**src/rtl/collision_pkg.sv**
```systemverilog
`default_nettype none
// ============================================================================
//  Module      : collision_pkg
//  Description : Shared collision definitions: edge-code bit positions,
//                accumulator state encoding and the per-frame report record.
//  Revision    : 1.0 - initial release
// ============================================================================
package collision_pkg;

    // Bit positions inside a 4-bit hit-edge code {Left, Top, Right, Bottom}
    localparam int EDGE_LEFT   = 3;
    localparam int EDGE_TOP    = 2;
    localparam int EDGE_RIGHT  = 1;
    localparam int EDGE_BOTTOM = 0;

    // Report record fields are sized for the widest supported configuration;
    // narrower instances zero-extend into them.
    localparam int REPORT_COUNT_MAX_WIDTH = 16;
    localparam int REPORT_COORD_MAX_WIDTH = 16;

    typedef enum logic [0:0] {
        WAIT_SOF = 1'b0,
        ACCUM    = 1'b1
    } collision_state_t;

    typedef struct packed {
        logic [3:0]                        edges;
        logic [REPORT_COUNT_MAX_WIDTH-1:0] count;
        logic [REPORT_COORD_MAX_WIDTH-1:0] x;
        logic [REPORT_COORD_MAX_WIDTH-1:0] y;
    } collision_report_t;

endpackage
`default_nettype wire

```
**src/rtl/collision_report_buffer.sv**
```systemverilog
`default_nettype none
// ============================================================================
//  Module      : collision_report_buffer
//  Description : Single-entry valid/ack holding register for a collision
//                report, flagging when a pending report gets replaced.
//  Revision    : 1.0 - initial release
// ============================================================================
module collision_report_buffer
    import collision_pkg::*;
(
    input  logic              clk,
    input  logic              reset,
    input  logic              i_publish,
    input  collision_report_t i_report,
    input  logic              i_ack,
    output logic              o_valid,
    output collision_report_t o_report,
    output logic              o_overrun
);

    logic              r_valid;
    logic              r_overrun;
    collision_report_t r_report;

    // Load on publish; an ack in the same cycle counts as consuming the old one
    always_ff @(posedge clk or posedge reset) begin
        if (reset) begin
            r_valid   <= 1'b0;
            r_overrun <= 1'b0;
            r_report  <= '0;
        end else if (i_publish) begin
            r_report  <= i_report;
            r_valid   <= 1'b1;
            r_overrun <= r_valid && !i_ack;
        end else if (i_ack && r_valid) begin
            r_valid   <= 1'b0;
            r_overrun <= 1'b0;
        end
    end

    assign o_valid   = r_valid;
    assign o_overrun = r_overrun;
    assign o_report  = r_report;

endmodule
`default_nettype wire

```
**src/rtl/floor_collision_detector.sv**
```systemverilog
`default_nettype none
// ============================================================================
//  Module      : floor_collision_detector
//  Description : Accumulates floor/player pixel overlaps over a video frame
//                and publishes a per-frame collision report at each SOF.
//  Revision    : 1.0 - initial release
// ============================================================================
module floor_collision_detector
    import collision_pkg::*;
#(
    parameter int COUNT_WIDTH = 8,
    parameter int COORD_WIDTH = 11
) (
    input  logic                   clk,
    input  logic                   reset,
    input  logic                   startOfFrame,
    input  logic [COORD_WIDTH-1:0] pixelX,
    input  logic [COORD_WIDTH-1:0] pixelY,
    input  logic                   floorDrawingRequest,
    input  logic [3:0]             floorHitEdgeCode,
    input  logic                   playerDrawingRequest,
    input  logic                   collisionAck,
    output logic                   collisionValid,
    output logic [3:0]             collisionEdges,
    output logic [COUNT_WIDTH-1:0] collisionCount,
    output logic [COORD_WIDTH-1:0] firstHitX,
    output logic [COORD_WIDTH-1:0] firstHitY,
    output logic                   overrun
);

    localparam logic [COUNT_WIDTH-1:0] c_count_max = {COUNT_WIDTH{1'b1}};

    collision_state_t       r_state;
    collision_state_t       w_next_state;
    logic                   w_hit;
    logic                   w_publish;
    logic                   w_accumulating;
    logic [3:0]             r_acc_edges;
    logic [COUNT_WIDTH-1:0] r_acc_count;
    logic [COORD_WIDTH-1:0] r_acc_x;
    logic [COORD_WIDTH-1:0] r_acc_y;
    collision_report_t      w_acc_report;
    collision_report_t      w_out_report;

    assign w_hit          = floorDrawingRequest && playerDrawingRequest;
    // The SOF pixel itself belongs to the frame it opens, even the very first one
    assign w_accumulating = (r_state == ACCUM) || startOfFrame;
    assign w_publish      = (r_state == ACCUM) && startOfFrame && (r_acc_count != '0);

    // State register
    always_ff @(posedge clk or posedge reset) begin
        if (reset) begin
            r_state <= WAIT_SOF;
        end else begin
            r_state <= w_next_state;
        end
    end

    // Next state: leave WAIT_SOF on the first SOF, then stay in ACCUM
    always_comb begin
        w_next_state = r_state;
        if (r_state == WAIT_SOF && startOfFrame) begin
            w_next_state = ACCUM;
        end
    end

    // Per-frame accumulator; SOF restarts it, seeded by a coincident hit
    always_ff @(posedge clk or posedge reset) begin
        if (reset) begin
            r_acc_edges <= '0;
            r_acc_count <= '0;
            r_acc_x     <= '0;
            r_acc_y     <= '0;
        end else if (w_accumulating) begin
            if (startOfFrame) begin
                r_acc_edges <= w_hit ? floorHitEdgeCode : 4'h0;
                r_acc_count <= w_hit ? COUNT_WIDTH'(1) : '0;
                if (w_hit) begin
                    r_acc_x <= pixelX;
                    r_acc_y <= pixelY;
                end
            end else if (w_hit) begin
                r_acc_edges <= r_acc_edges | floorHitEdgeCode;
                if (r_acc_count != c_count_max) begin
                    r_acc_count <= r_acc_count + COUNT_WIDTH'(1);
                end
                if (r_acc_count == '0) begin
                    r_acc_x <= pixelX;
                    r_acc_y <= pixelY;
                end
            end
        end
    end

    // Widen the accumulator into the shared report record
    always_comb begin
        w_acc_report       = '0;
        w_acc_report.edges = r_acc_edges;
        w_acc_report.count = REPORT_COUNT_MAX_WIDTH'(r_acc_count);
        w_acc_report.x     = REPORT_COORD_MAX_WIDTH'(r_acc_x);
        w_acc_report.y     = REPORT_COORD_MAX_WIDTH'(r_acc_y);
    end

    collision_report_buffer u_report_buffer (
        .clk       (clk),
        .reset     (reset),
        .i_publish (w_publish),
        .i_report  (w_acc_report),
        .i_ack     (collisionAck),
        .o_valid   (collisionValid),
        .o_report  (w_out_report),
        .o_overrun (overrun)
    );

    assign collisionEdges = w_out_report.edges;
    assign collisionCount = w_out_report.count[COUNT_WIDTH-1:0];
    assign firstHitX      = w_out_report.x[COORD_WIDTH-1:0];
    assign firstHitY      = w_out_report.y[COORD_WIDTH-1:0];

    // Upper record bits are always zero for narrow configurations
    if (COUNT_WIDTH < REPORT_COUNT_MAX_WIDTH) begin : g_count_hi
        logic w_unused_count_hi;
        assign w_unused_count_hi = |w_out_report.count[REPORT_COUNT_MAX_WIDTH-1:COUNT_WIDTH];
    end

    if (COORD_WIDTH < REPORT_COORD_MAX_WIDTH) begin : g_coord_hi
        logic w_unused_coord_hi;
        assign w_unused_coord_hi = |{w_out_report.x[REPORT_COORD_MAX_WIDTH-1:COORD_WIDTH],
                                     w_out_report.y[REPORT_COORD_MAX_WIDTH-1:COORD_WIDTH]};
    end

endmodule
`default_nettype wire

```
**config.mk**
```make
export PLATFORM = asap7
export DESIGN_NAME = floor_collision_detector
export DESIGN_NICKNAME = d
export VERILOG_FILES = /design/src/rtl/collision_pkg.sv /design/src/rtl/collision_report_buffer.sv /design/src/rtl/floor_collision_detector.sv
export SDC_FILE = /design/constraint.sdc
export NUM_CORES = 1
export LEC_CHECK = 0
export BUFFER_PORTS_ARGS = -buffer_cell BUFx2_ASAP7_75t_R
export CORE_ASPECT_RATIO = 0.75
export CORE_MARGIN = 0.75
export CORE_UTILIZATION = 45
export CORNER = TC
export CTS_CLUSTER_DIAMETER = 5
export DETAILED_ROUTE_END_ITERATION = 6
export PLACE_DENSITY = 0.79
export SLEW_MARGIN = 40
export SYNTH_ARGS = -nofsm -noshare
export SYNTH_HDL_FRONTEND = slang
export SYNTH_SLANG_ARGS = --single-unit
```
**constraint.sdc**
```tcl
# times in ps, capacitances in fF
create_clock -name clk -period 600 [get_ports clk]
set_input_delay 120 -clock clk [delete_from_list [all_inputs] [get_ports clk]]
set_output_delay 120 -clock clk [all_outputs]
set_load 1 [all_outputs]
```
==> impl_metrics.py, run 1 <==
metrics = {
    "setup_path": {
        "slowest_stage": "NAND2x1",
        "arrival_ps": 433,
        "reg2regPathDepth": 4,
        "required_ps": 645,
        "end_kind": "register",
        "critPathMaxStageDelay_ps": 119,
        "critical_path_class": "reg -> reg",
        "reg2reg_slack_ps": 211,
        "path_max_fanout": 23,
        "r2r_start": "r_acc_count[3]",
        "path_cells": "AND4x1 -> AO21x1 -> NAND2x1 -> OA21x2",
        "start_kind": "register",
        "critPathTopFamily": "simple AND/OR/NAND/NOR gates",
        "r2r-end": "r_acc_y[3]",
        "path_buf_inv": 0,
    },
    "synth": {
        "synth_comb_area_leader": "compound AO/OA/AOI/OAI gates",
        "yosys_warnings": 1,
        "ys_ff_latch": 71,
        "yosysUniqueCellTypes": 22,
        "synthSimpleGateAreaFrac_pct": 11.0,
        "ys.flop_type": "DFFASRHQNx1",
        "synth-compound-area-share_pct": 23.1,
        "yosysTopAreaCellShare_pct": 56.6,
        "synthAdderAreaFrac_pct": 0,
        "synth.most_common_cell": "DFFASRHQNx1",
        "syn_area_um2": 47.6,
        "seq_area_frac_synth_pct": 56.6,
        "synth_xor_area_share_pct": 0,
        "synth_area_leader_cell": "DFFASRHQNx1",
        "synth_commonest_cells": "71 x DFFASRHQNx1, 69 x INVx1, 59 x OA21x2, 40 x NAND2x1, 27 x AO21x1",
        "synthTopCellsByArea": "DFFASRHQNx1 57%, OA21x2 13%, NAND2x1 7.4%",
        "netlist_instances": 320,
        "avgSynthCellArea_um2": 0.149,
        "async_flop_share_pct": 100,
    },
    "sta": {
        "fmax_mhz": 2570,
        "period_share_pct": 64.8,
        "setup_tns_ps": 0,
        "skew_ps": 3.72,
        "rsz0062_at_grt": "false",
        "period_needed_ps": 389,
        "finalHoldViolCount": 0,
        "worstMarginPinSlew_ps": 174,
        "max_slew_margin_pct": 45.8,
        "slew_violations": 0,
        "holdWs_ps": 56.1,
        "setup_viol": 0,
    },
    "power": {
        "power_density_mw_per_mm2": 6700,
        "vdd_drop_max_mv": 1.68,
        "p_leak_nw": 37.0,
    },
    "placed_design": {
        "placedCellCount": 507,
        "post_dp_cell_area_um2": 56.4,
        "portBuffers": 67,
        "place_congestion": 0.551,
        "dp_hpwl_um": 612,
    },
    "detailed_routing": {
        "wl_per_cell_um": 1.60,
        "drcViolationCount": 0,
        "drtAntennaViolNets": 0,
        "firstDrtPassIters": 3,
        "vias_per_cell": 6.00,
        "routed_wl_um": 839,
        "first_iter_violations": 52,
        "dr_total_vias": 3140,
    },
    "hold_path": {
        "min-delay-start": "u_report_buffer.o_valid",
        "hold_path_class": "reg -> reg",
        "worstHoldEndpoint": "u_report_buffer.o_valid",
        "whs_path_depth": 1,
    },
    "job": {
        "maxCapViolations": 0,
    },
    "floorplan": {
        "io_pins": 68,
        "fp.dieH_um": 10.4,
        "start_util_pct": 46.6,
        "rows": 32,
        "core-area_um2": 102,
        "die_w_um": 13.4,
        "design.die.area_um2": 139,
    },
    "clock_tree": {
        "cts-root-buf": "BUFx4",
        "hold_buffers": 0,
        "ctsResizeCount": 0,
        "cts_max_level": 3,
        "cts_setup_buffers": 0,
        "clkTransAtPathRegs_ps": 24,
        "cts_tree": "done",
        "clk_latency_ps": 62,
        "cts_buffers": 9,
        "cts_buffer_depth": 2,
        "cts.sinks": 71,
    },
    "outcome": {
        "status": "complete, no violations",
    },
    "finish": {
        "multiInputGateArea_um2": 16.2,
        "nNetsFinal": 486,
        "syn2layout_area_growth_pct": 22.3,
        "fin_area_um2": 58.2,
        "drive_gt1_share_pct": 33.8,
        "diodes": 0,
        "instances_no_fill": 523,
        "seqCellArea_um2": 26.9,
        "nFillCells": 536,
    },
    "global_routing": {
        "groute.usage.overall_pct": 7.98,
        "grt_pass1_vias": 3109,
        "grt_max_degree": 50,
        "grt_overflow": 0,
        "grt_pass1_wl_um": 1410,
    },
}
[state kept, by name, indices dropped and copies added (netlist names)]
| name | cells |
|---|---|
| r_acc_x | 11 |
| u_report_buffer.o_report | 34 |
| r_acc_edges | 4 |
| r_state | 1 |
| r_acc_y | 11 |
| u_report_buffer.o_valid | 1 |
| r_acc_count | 8 |
| u_report_buffer.o_overrun | 1 |
[area by class of cell]
type,instances,area share [%]
Tap cell,64,3.21
Inverter,69,5.24
Tie cell,71,5.34
Clock buffer,11,2.28
Sequential cell,71,46.3
Timing Repair Buffer,71,9.00
Multi-Input combinational cell,161,27.9
Clock inverter,5,0.802
[cells by family after synthesis]
| kind of cell | count (synthesis) |
|---|---|
| AO/OA/AOI/OAI | 103 |
| buffers and inverters | 87 |
| other | 1 |
| AND/OR/NAND/NOR | 58 |
| flip-flops | 71 |
[power by group]
group          switching (W)  internal (W)
clock              0.0000529     0.0000454
sequential         0.0000132      0.000165
combinational      0.0000527     0.0000609
[metrics by stage]
step	util (%)	worst slack, ps	power [W]
after floorplan	-	282	0.000261
after global placement	55.2	192	0.000294
after detailed placement	55.2	180	0.000296
after CTS	56.9	213	0.000392
after global routing	56.9	195	0.000404
final	56.9	211	0.000390
[routing by layer]
metal,vias to the layer above,track usage (%),wire [um]
M7,-,0,0
M6,0,0,0
M5,0,2.79,33
M4,44,3.19,95
M3,196,15.3,397
M2,1690,18.1,312
M1,1210,-,-
[worst max-delay path by stage]
| stage | from | endpoint | depth (start not counted) | slack [ps] |
|---|---|---|---|---|
| floorplan | startOfFrame | u_report_buffer.o_report[39] | 6 | 282 |
| global placement | startOfFrame | r_acc_y[8] | 4 | 192 |
| detailed placement | startOfFrame | r_acc_x[1] | 4 | 180 |
| CTS | r_acc_count[3] | r_acc_x[1] | 4 | 213 |
| global route | r_acc_count[3] | r_acc_x[3] | 4 | 195 |
| finish | r_acc_count[3] | r_acc_y[3] | 4 | 211 |
[cell usage in the layout (no fill, tap or decap), drive strengths merged, types with 3 or more instances in the layout]
cell,count
OR3,3
BUF,82
OR5,3
NOR2,3
OA21,59
TIEHI,71
AOI21,3
NAND2,40
DFFASRHQN,71
AO21,27
AND3,4
AO22,4
INV,74
(Power assumes the default switching activity.)
==> inputs of run 2 (changes only) <==
--- a/config.mk
+++ b/config.mk
@@ -12,7 +12,7 @@
 export CORNER = TC
 export CTS_CLUSTER_DIAMETER = 5
 export DETAILED_ROUTE_END_ITERATION = 6
-export PLACE_DENSITY = 0.79
+export PLACE_DENSITY = 0.82
 export SLEW_MARGIN = 40
 export SYNTH_ARGS = -nofsm -noshare
 export SYNTH_HDL_FRONTEND = slang
==> constraint.sdc (replaced) <==
# times in ps, capacitances in fF
create_clock -name clk -period 331 [get_ports clk]
set_input_delay 66.2 -clock clk [delete_from_list [all_inputs] [get_ports clk]]
set_output_delay 66.2 -clock clk [all_outputs]
set_load 1 [all_outputs]
==> run 2 against run 1 <==
Clock power up 74%. Fmax is 30% higher. Register-to-register slack got worse by 180 ps. Largest power group unchanged. Utilization rose by 0.50 points.
==> impl_metrics.py, run 2 (same netlist as run 1, synthesis figures left out) <==
metrics = {
    "outcome": {
        "status": "complete, no violations",
    },
    "floorplan": {
        "design.die.area_um2": 139,
        "start_util_pct": 46.6,
        "io_pins": 68,
        "core-area_um2": 102,
        "fp.dieH_um": 10.4,
        "die_w_um": 13.4,
        "rows": 32,
    },
    "global_routing": {
        "groute.usage.overall_pct": 8.08,
        "grt_pass1_vias": 3039,
        "grt_pass1_wl_um": 1420,
        "grt_overflow": 0,
        "grt_max_degree": 72,
    },
    "placed_design": {
        "place_congestion": 0.547,
        "dp_hpwl_um": 625,
        "portBuffers": 67,
    },
    "clock_tree": {
        "cts.sinks": 71,
        "cts_max_level": 3,
        "ctsResizeCount": 0,
        "clk_latency_ps": 63,
        "cts-root-buf": "BUFx4",
        "hold_buffers": 0,
        "cts_buffer_depth": 2,
        "cts_tree": "done",
        "clkTransAtPathRegs_ps": 23,
        "cts_buffers": 9,
        "cts_setup_buffers": 0,
    },
    "finish": {
        "syn2layout_area_growth_pct": 23.4,
        "largest_register_ff_count": 34,
        "diodes": 0,
        "layout_common_cells": "71 x DFFASRHQNx1, 71 x TIEHIx1, 68 x INVx1, 68 x BUFx2, 59 x OA21x2",
        "nNetsFinal": 491,
        "utilization_pct": 57.4,
        "drive_gt1_share_pct": 34.5,
    },
    "sta": {
        "period_share_pct": 90.1,
        "holdWs_ps": 12.8,
        "max_slew_margin_pct": 43.5,
        "setup_viol": 0,
        "setup_tns_ps": 0,
        "finalHoldViolCount": 0,
        "fmax_mhz": 3350,
        "worstMarginPinSlew_ps": 181,
        "slew_violations": 0,
        "skew_ps": 4.32,
        "period_needed_ps": 298,
        "rsz0062_at_grt": "false",
    },
    "setup_path": {
        "critical_path_class": "reg -> reg",
        "path_max_fanout": 51,
        "required_ps": 376,
        "start_kind": "register",
        "arrival_ps": 343,
        "end_kind": "register",
    },
    "job": {
        "maxCapViolations": 0,
    },
    "power": {
        "p_leak_nw": 38.0,
        "vdd_drop_max_mv": 3.09,
        "p_clk_share_pct": 24.3,
        "power_switching_w": 0.000211,
        "internal_power_w": 0.000490,
        "pwr-share-comb_pct": 29.7,
        "switching_share_pct": 30.1,
        "p_seq_share_pct": 46.0,
        "power_density_mw_per_mm2": 11900,
    },
    "detailed_routing": {
        "vias_per_cell": 6.15,
        "first_iter_violations": 65,
        "drtAntennaViolNets": 0,
        "wl_per_cell_um": 1.64,
        "dr_total_vias": 3246,
        "firstDrtPassIters": 4,
        "routed_wl_um": 865,
        "drcViolationCount": 0,
    },
    "hold_path": {
        "hold_path_class": "in -> reg",
    },
}
run 2: changes by cell type in the layout (fill, tap and decap cells not counted), sizes merged:
cell / previous run / this run
INV: 74 / 73
BUF: 82 / 88
run 2: final timing paths:
check / from / endpoint / slack, ps / cells past startpoint
max in group asynchronous: reset / u_report_buffer.o_report[16] / 244 / 3
worst min-delay path: collisionAck / u_report_buffer.o_valid / 13 / 2
min in group asynchronous: reset / u_report_buffer.o_report[36] / 20 / 3
worst max-delay path: r_acc_count[7] / u_report_buffer.o_report[32] / 33 / 5
worst max register to register: r_acc_count[7] / u_report_buffer.o_report[32] / 33 / 5
worst min register to register: u_report_buffer.o_valid / u_report_buffer.o_valid / 57 / 1
run 2: cell type report:
class                   instances  area (um2)
flip-flops and latches         71        26.9
clock buffers                  12        1.37
well taps                      64        1.87
clock inverters                 4       0.335
tie cells                      71        3.11
fillers                       522        43.5
inverters                      69        3.03
multi-input cells             161        16.2
repair buffers                 76        5.85
run 2: stage by stage:
step	instances	instance area (um2)	setup slack [ps]	power (W)
2_1_floorplan	390	50.6	66.4	0.000473
3_3_place_gp	512	57.0	50.2	0.000535
3_5_place_dp	512	57.0	42.8	0.000538
4_1_cts	528	58.7	53.2	0.000706
5_1_grt	528	58.7	39.8	0.000727
6_report	528	58.7	32.9	0.000701
run 2: routing by layer:
metal	GRT usage, %	routed length (um)
M2	18.2	319
M4	3.27	96
M3	15.6	413
M6	0	0
M5	2.94	36
M7	0	0
run 2: power groups by stage:
stage	combinational (W)	clock, W	sequential, W
floorplan	0.000146	0	0.000327
global placement	0.000206	0	0.000328
CTS	0.000210	0.000172	0.000323
finish	0.000208	0.000171	0.000323
global route	0.000221	0.000180	0.000326
detailed placement	0.000209	0	0.000330
run 2: critical path: stages, from the launching register on:
cell and delay (ps):
DFFASRHQNx1 83, AND4x1 51, AOI211x1 29, BUFx6f 40
NAND2x1 26, OA21x2 25
==> inputs of run 3 (changes only) <==
--- a/config.mk
+++ b/config.mk
@@ -10,9 +10,10 @@
 export CORE_MARGIN = 0.75
 export CORE_UTILIZATION = 45
 export CORNER = TC
-export CTS_CLUSTER_DIAMETER = 5
+export CTS_CLUSTER_DIAMETER = 25
 export DETAILED_ROUTE_END_ITERATION = 6
 export PLACE_DENSITY = 0.82
+export RECOVER_POWER = 100
 export SLEW_MARGIN = 40
 export SYNTH_ARGS = -nofsm -noshare
 export SYNTH_HDL_FRONTEND = slang
==> run 3 against run 2 <==
The flow now finishes with violations (slew limit). Die area stayed put. Via count increased by 0.74%. Register-to-register slack barely moved. Fmax is 0.37% higher. Final area down 0.20%. First-iteration DRC count grew 18%. Final cell count did not move. Total power is essentially flat.
==> impl_metrics.py, run 3 (same netlist as run 1, synthesis figures left out) <==
metrics = {
    "power": {
        "p_seq_share_pct": 46.1,
        "vdd_drop_max_mv": 3.09,
        "power_density_mw_per_mm2": 12000,
        "p_leak_nw": 37.7,
        "internal_power_w": 0.000490,
        "p_clk_share_pct": 24.3,
        "power_switching_w": 0.000211,
        "switching_share_pct": 30.1,
        "pwr-share-comb_pct": 29.6,
    },
    "finish": {
        "utilization_pct": 57.3,
        "nNetsFinal": 491,
        "syn2layout_area_growth_pct": 23.1,
        "largest_register_ff_count": 34,
        "layout_common_cells": "72 x BUFx2, 71 x DFFASRHQNx1, 71 x TIEHIx1",
        "diodes": 0,
        "final_common_cell": "BUFx2",
        "drive_gt1_share_pct": 34.5,
    },
    "placed_design": {
        "portBuffers": 67,
        "place_ws_ps": 42.8,
        "place_congestion": 0.547,
        "dp_hpwl_um": 625,
    },
    "detailed_routing": {
        "vias_per_cell": 6.19,
        "firstDrtPassIters": 3,
        "drtAntennaViolNets": 0,
        "wl_per_cell_um": 1.64,
        "routed.top_layer": "M5",
        "dr_wl_m4_um": 99,
        "drcViolationCount": 0,
        "dr_total_vias": 3270,
        "wl_m2_um": 314,
        "routed_wl_um": 865,
        "wl_m3_um": 414,
        "first_iter_violations": 77,
    },
    "global_routing": {
        "grt_pass1_vias": 3039,
        "groute.usage.overall_pct": 8.08,
        "grt_pass1_wl_um": 1420,
        "grt_max_degree": 72,
        "grt_overflow": 0,
    },
    "setup_path": {
        "required_ps": 376,
        "critPathMaxStageDelay_ps": 83,
        "arrival_ps": 342,
        "start_kind": "register",
        "end_kind": "register",
        "critPathTopFamily": "flip-flops",
        "path_buf_inv": 1,
        "path_max_fanout": 51,
        "slowest_stage": "DFFASRHQNx1",
        "critical_path_class": "reg -> reg",
        "path_cells": "AND4x1 -> AOI211x1 -> BUFx6f -> NAND2x1 -> OA21x2",
    },
    "clock_tree": {
        "clk_latency_ps": 63,
        "cts_max_level": 3,
        "cts_tree": "done",
        "cts_setup_buffers": 0,
        "ctsResizeCount": 0,
        "cts_buffers": 9,
        "cts_buffer_depth": 2,
        "cts-root-buf": "BUFx4",
        "hold_buffers": 0,
        "cts.sinks": 71,
        "clkTransAtPathRegs_ps": 22,
    },
    "sta": {
        "max_slew_margin_pct": -3.08,
        "worstMarginPinSlew_ps": 330,
        "period_needed_ps": 297,
        "holdWs_ps": 12.9,
        "slew_violations": 37,
        "setup_tns_ps": 0,
        "fmax_mhz": 3370,
        "setup_viol": 0,
        "rsz0062_at_grt": "false",
        "finalHoldViolCount": 0,
        "skew_ps": 4.24,
        "period_share_pct": 89.7,
        "setup_ws_ps": 33.9,
    },
    "outcome": {
        "status": "finished with violations",
        "violations": "slew limit",
    },
    "floorplan": {
        "io_pins": 68,
        "design.die.area_um2": 139,
        "rows": 32,
        "fp.dieH_um": 10.4,
        "core-area_um2": 102,
        "die_w_um": 13.4,
        "start_util_pct": 46.6,
    },
    "job": {
        "maxCapViolations": 0,
    },
    "hold_path": {
        "hold_path_class": "in -> reg",
    },
}
==> run 3: path summary, 6_finish.rpt <==
kind | start | to | slack (ps) | cells after the start
setup reg to reg | r_acc_count[7] | u_report_buffer.o_report[32] | 34 | 5
hold / removal | collisionAck | u_report_buffer.o_valid | 13 | 2
min in group asynchronous | reset | u_report_buffer.o_report[36] | 82 | 3
setup / recovery | r_acc_count[7] | u_report_buffer.o_report[32] | 34 | 5
max in group asynchronous | reset | u_report_buffer.o_report[8] | 174 | 3
hold reg to reg | u_report_buffer.o_valid | u_report_buffer.o_valid | 57 | 1
==> run 3: power by group through the flow <==
stage	clock network, W	registers (W)	logic (W)
5_1_grt	0.000180	0.000326	0.000221
3_5_place_dp	0	0.000330	0.000209
2_1_floorplan	0	0.000327	0.000146
4_1_cts	0.000172	0.000323	0.000210
6_report	0.000171	0.000323	0.000207
3_3_place_gp	0	0.000328	0.000206
==> run 3: area by class of cell <==
class                   instances  area (um2)
fillers                       523        43.6
flip-flops and latches         71        26.9
multi-input cells             161        16.2
clock buffers                  12        1.37
repair buffers                 76        5.73
well taps                      64        1.87
clock inverters                 4       0.335
inverters                      69        3.03
tie cells                      71        3.11
==> run 3: stage by stage <==
step | std cells | power [W] | cell area [um2]
2_1_floorplan | 390 | 0.000473 | 50.6
3_3_place_gp | 512 | 0.000535 | 57.0
3_5_place_dp | 512 | 0.000538 | 57.0
4_1_cts | 528 | 0.000706 | 58.7
5_1_grt | 528 | 0.000727 | 58.6
6_report | 528 | 0.000701 | 58.6
==> run 3: worst reg2reg max path: stages (launching register included) <==
cell and delay [ps]:
DFFASRHQNx1 83, AND4x1 51, AOI211x1 29, BUFx6f 40, NAND2x1 52, OA21x2 25
==> run 3: routing by layer <==
layer  GRT usage, %  vias to the layer above
M1                -                     1220
M2             18.2                     1785
M3             15.6                      215
M4             3.27                       50
M5             2.94                        0
M6                0                        0
M7                0                        -
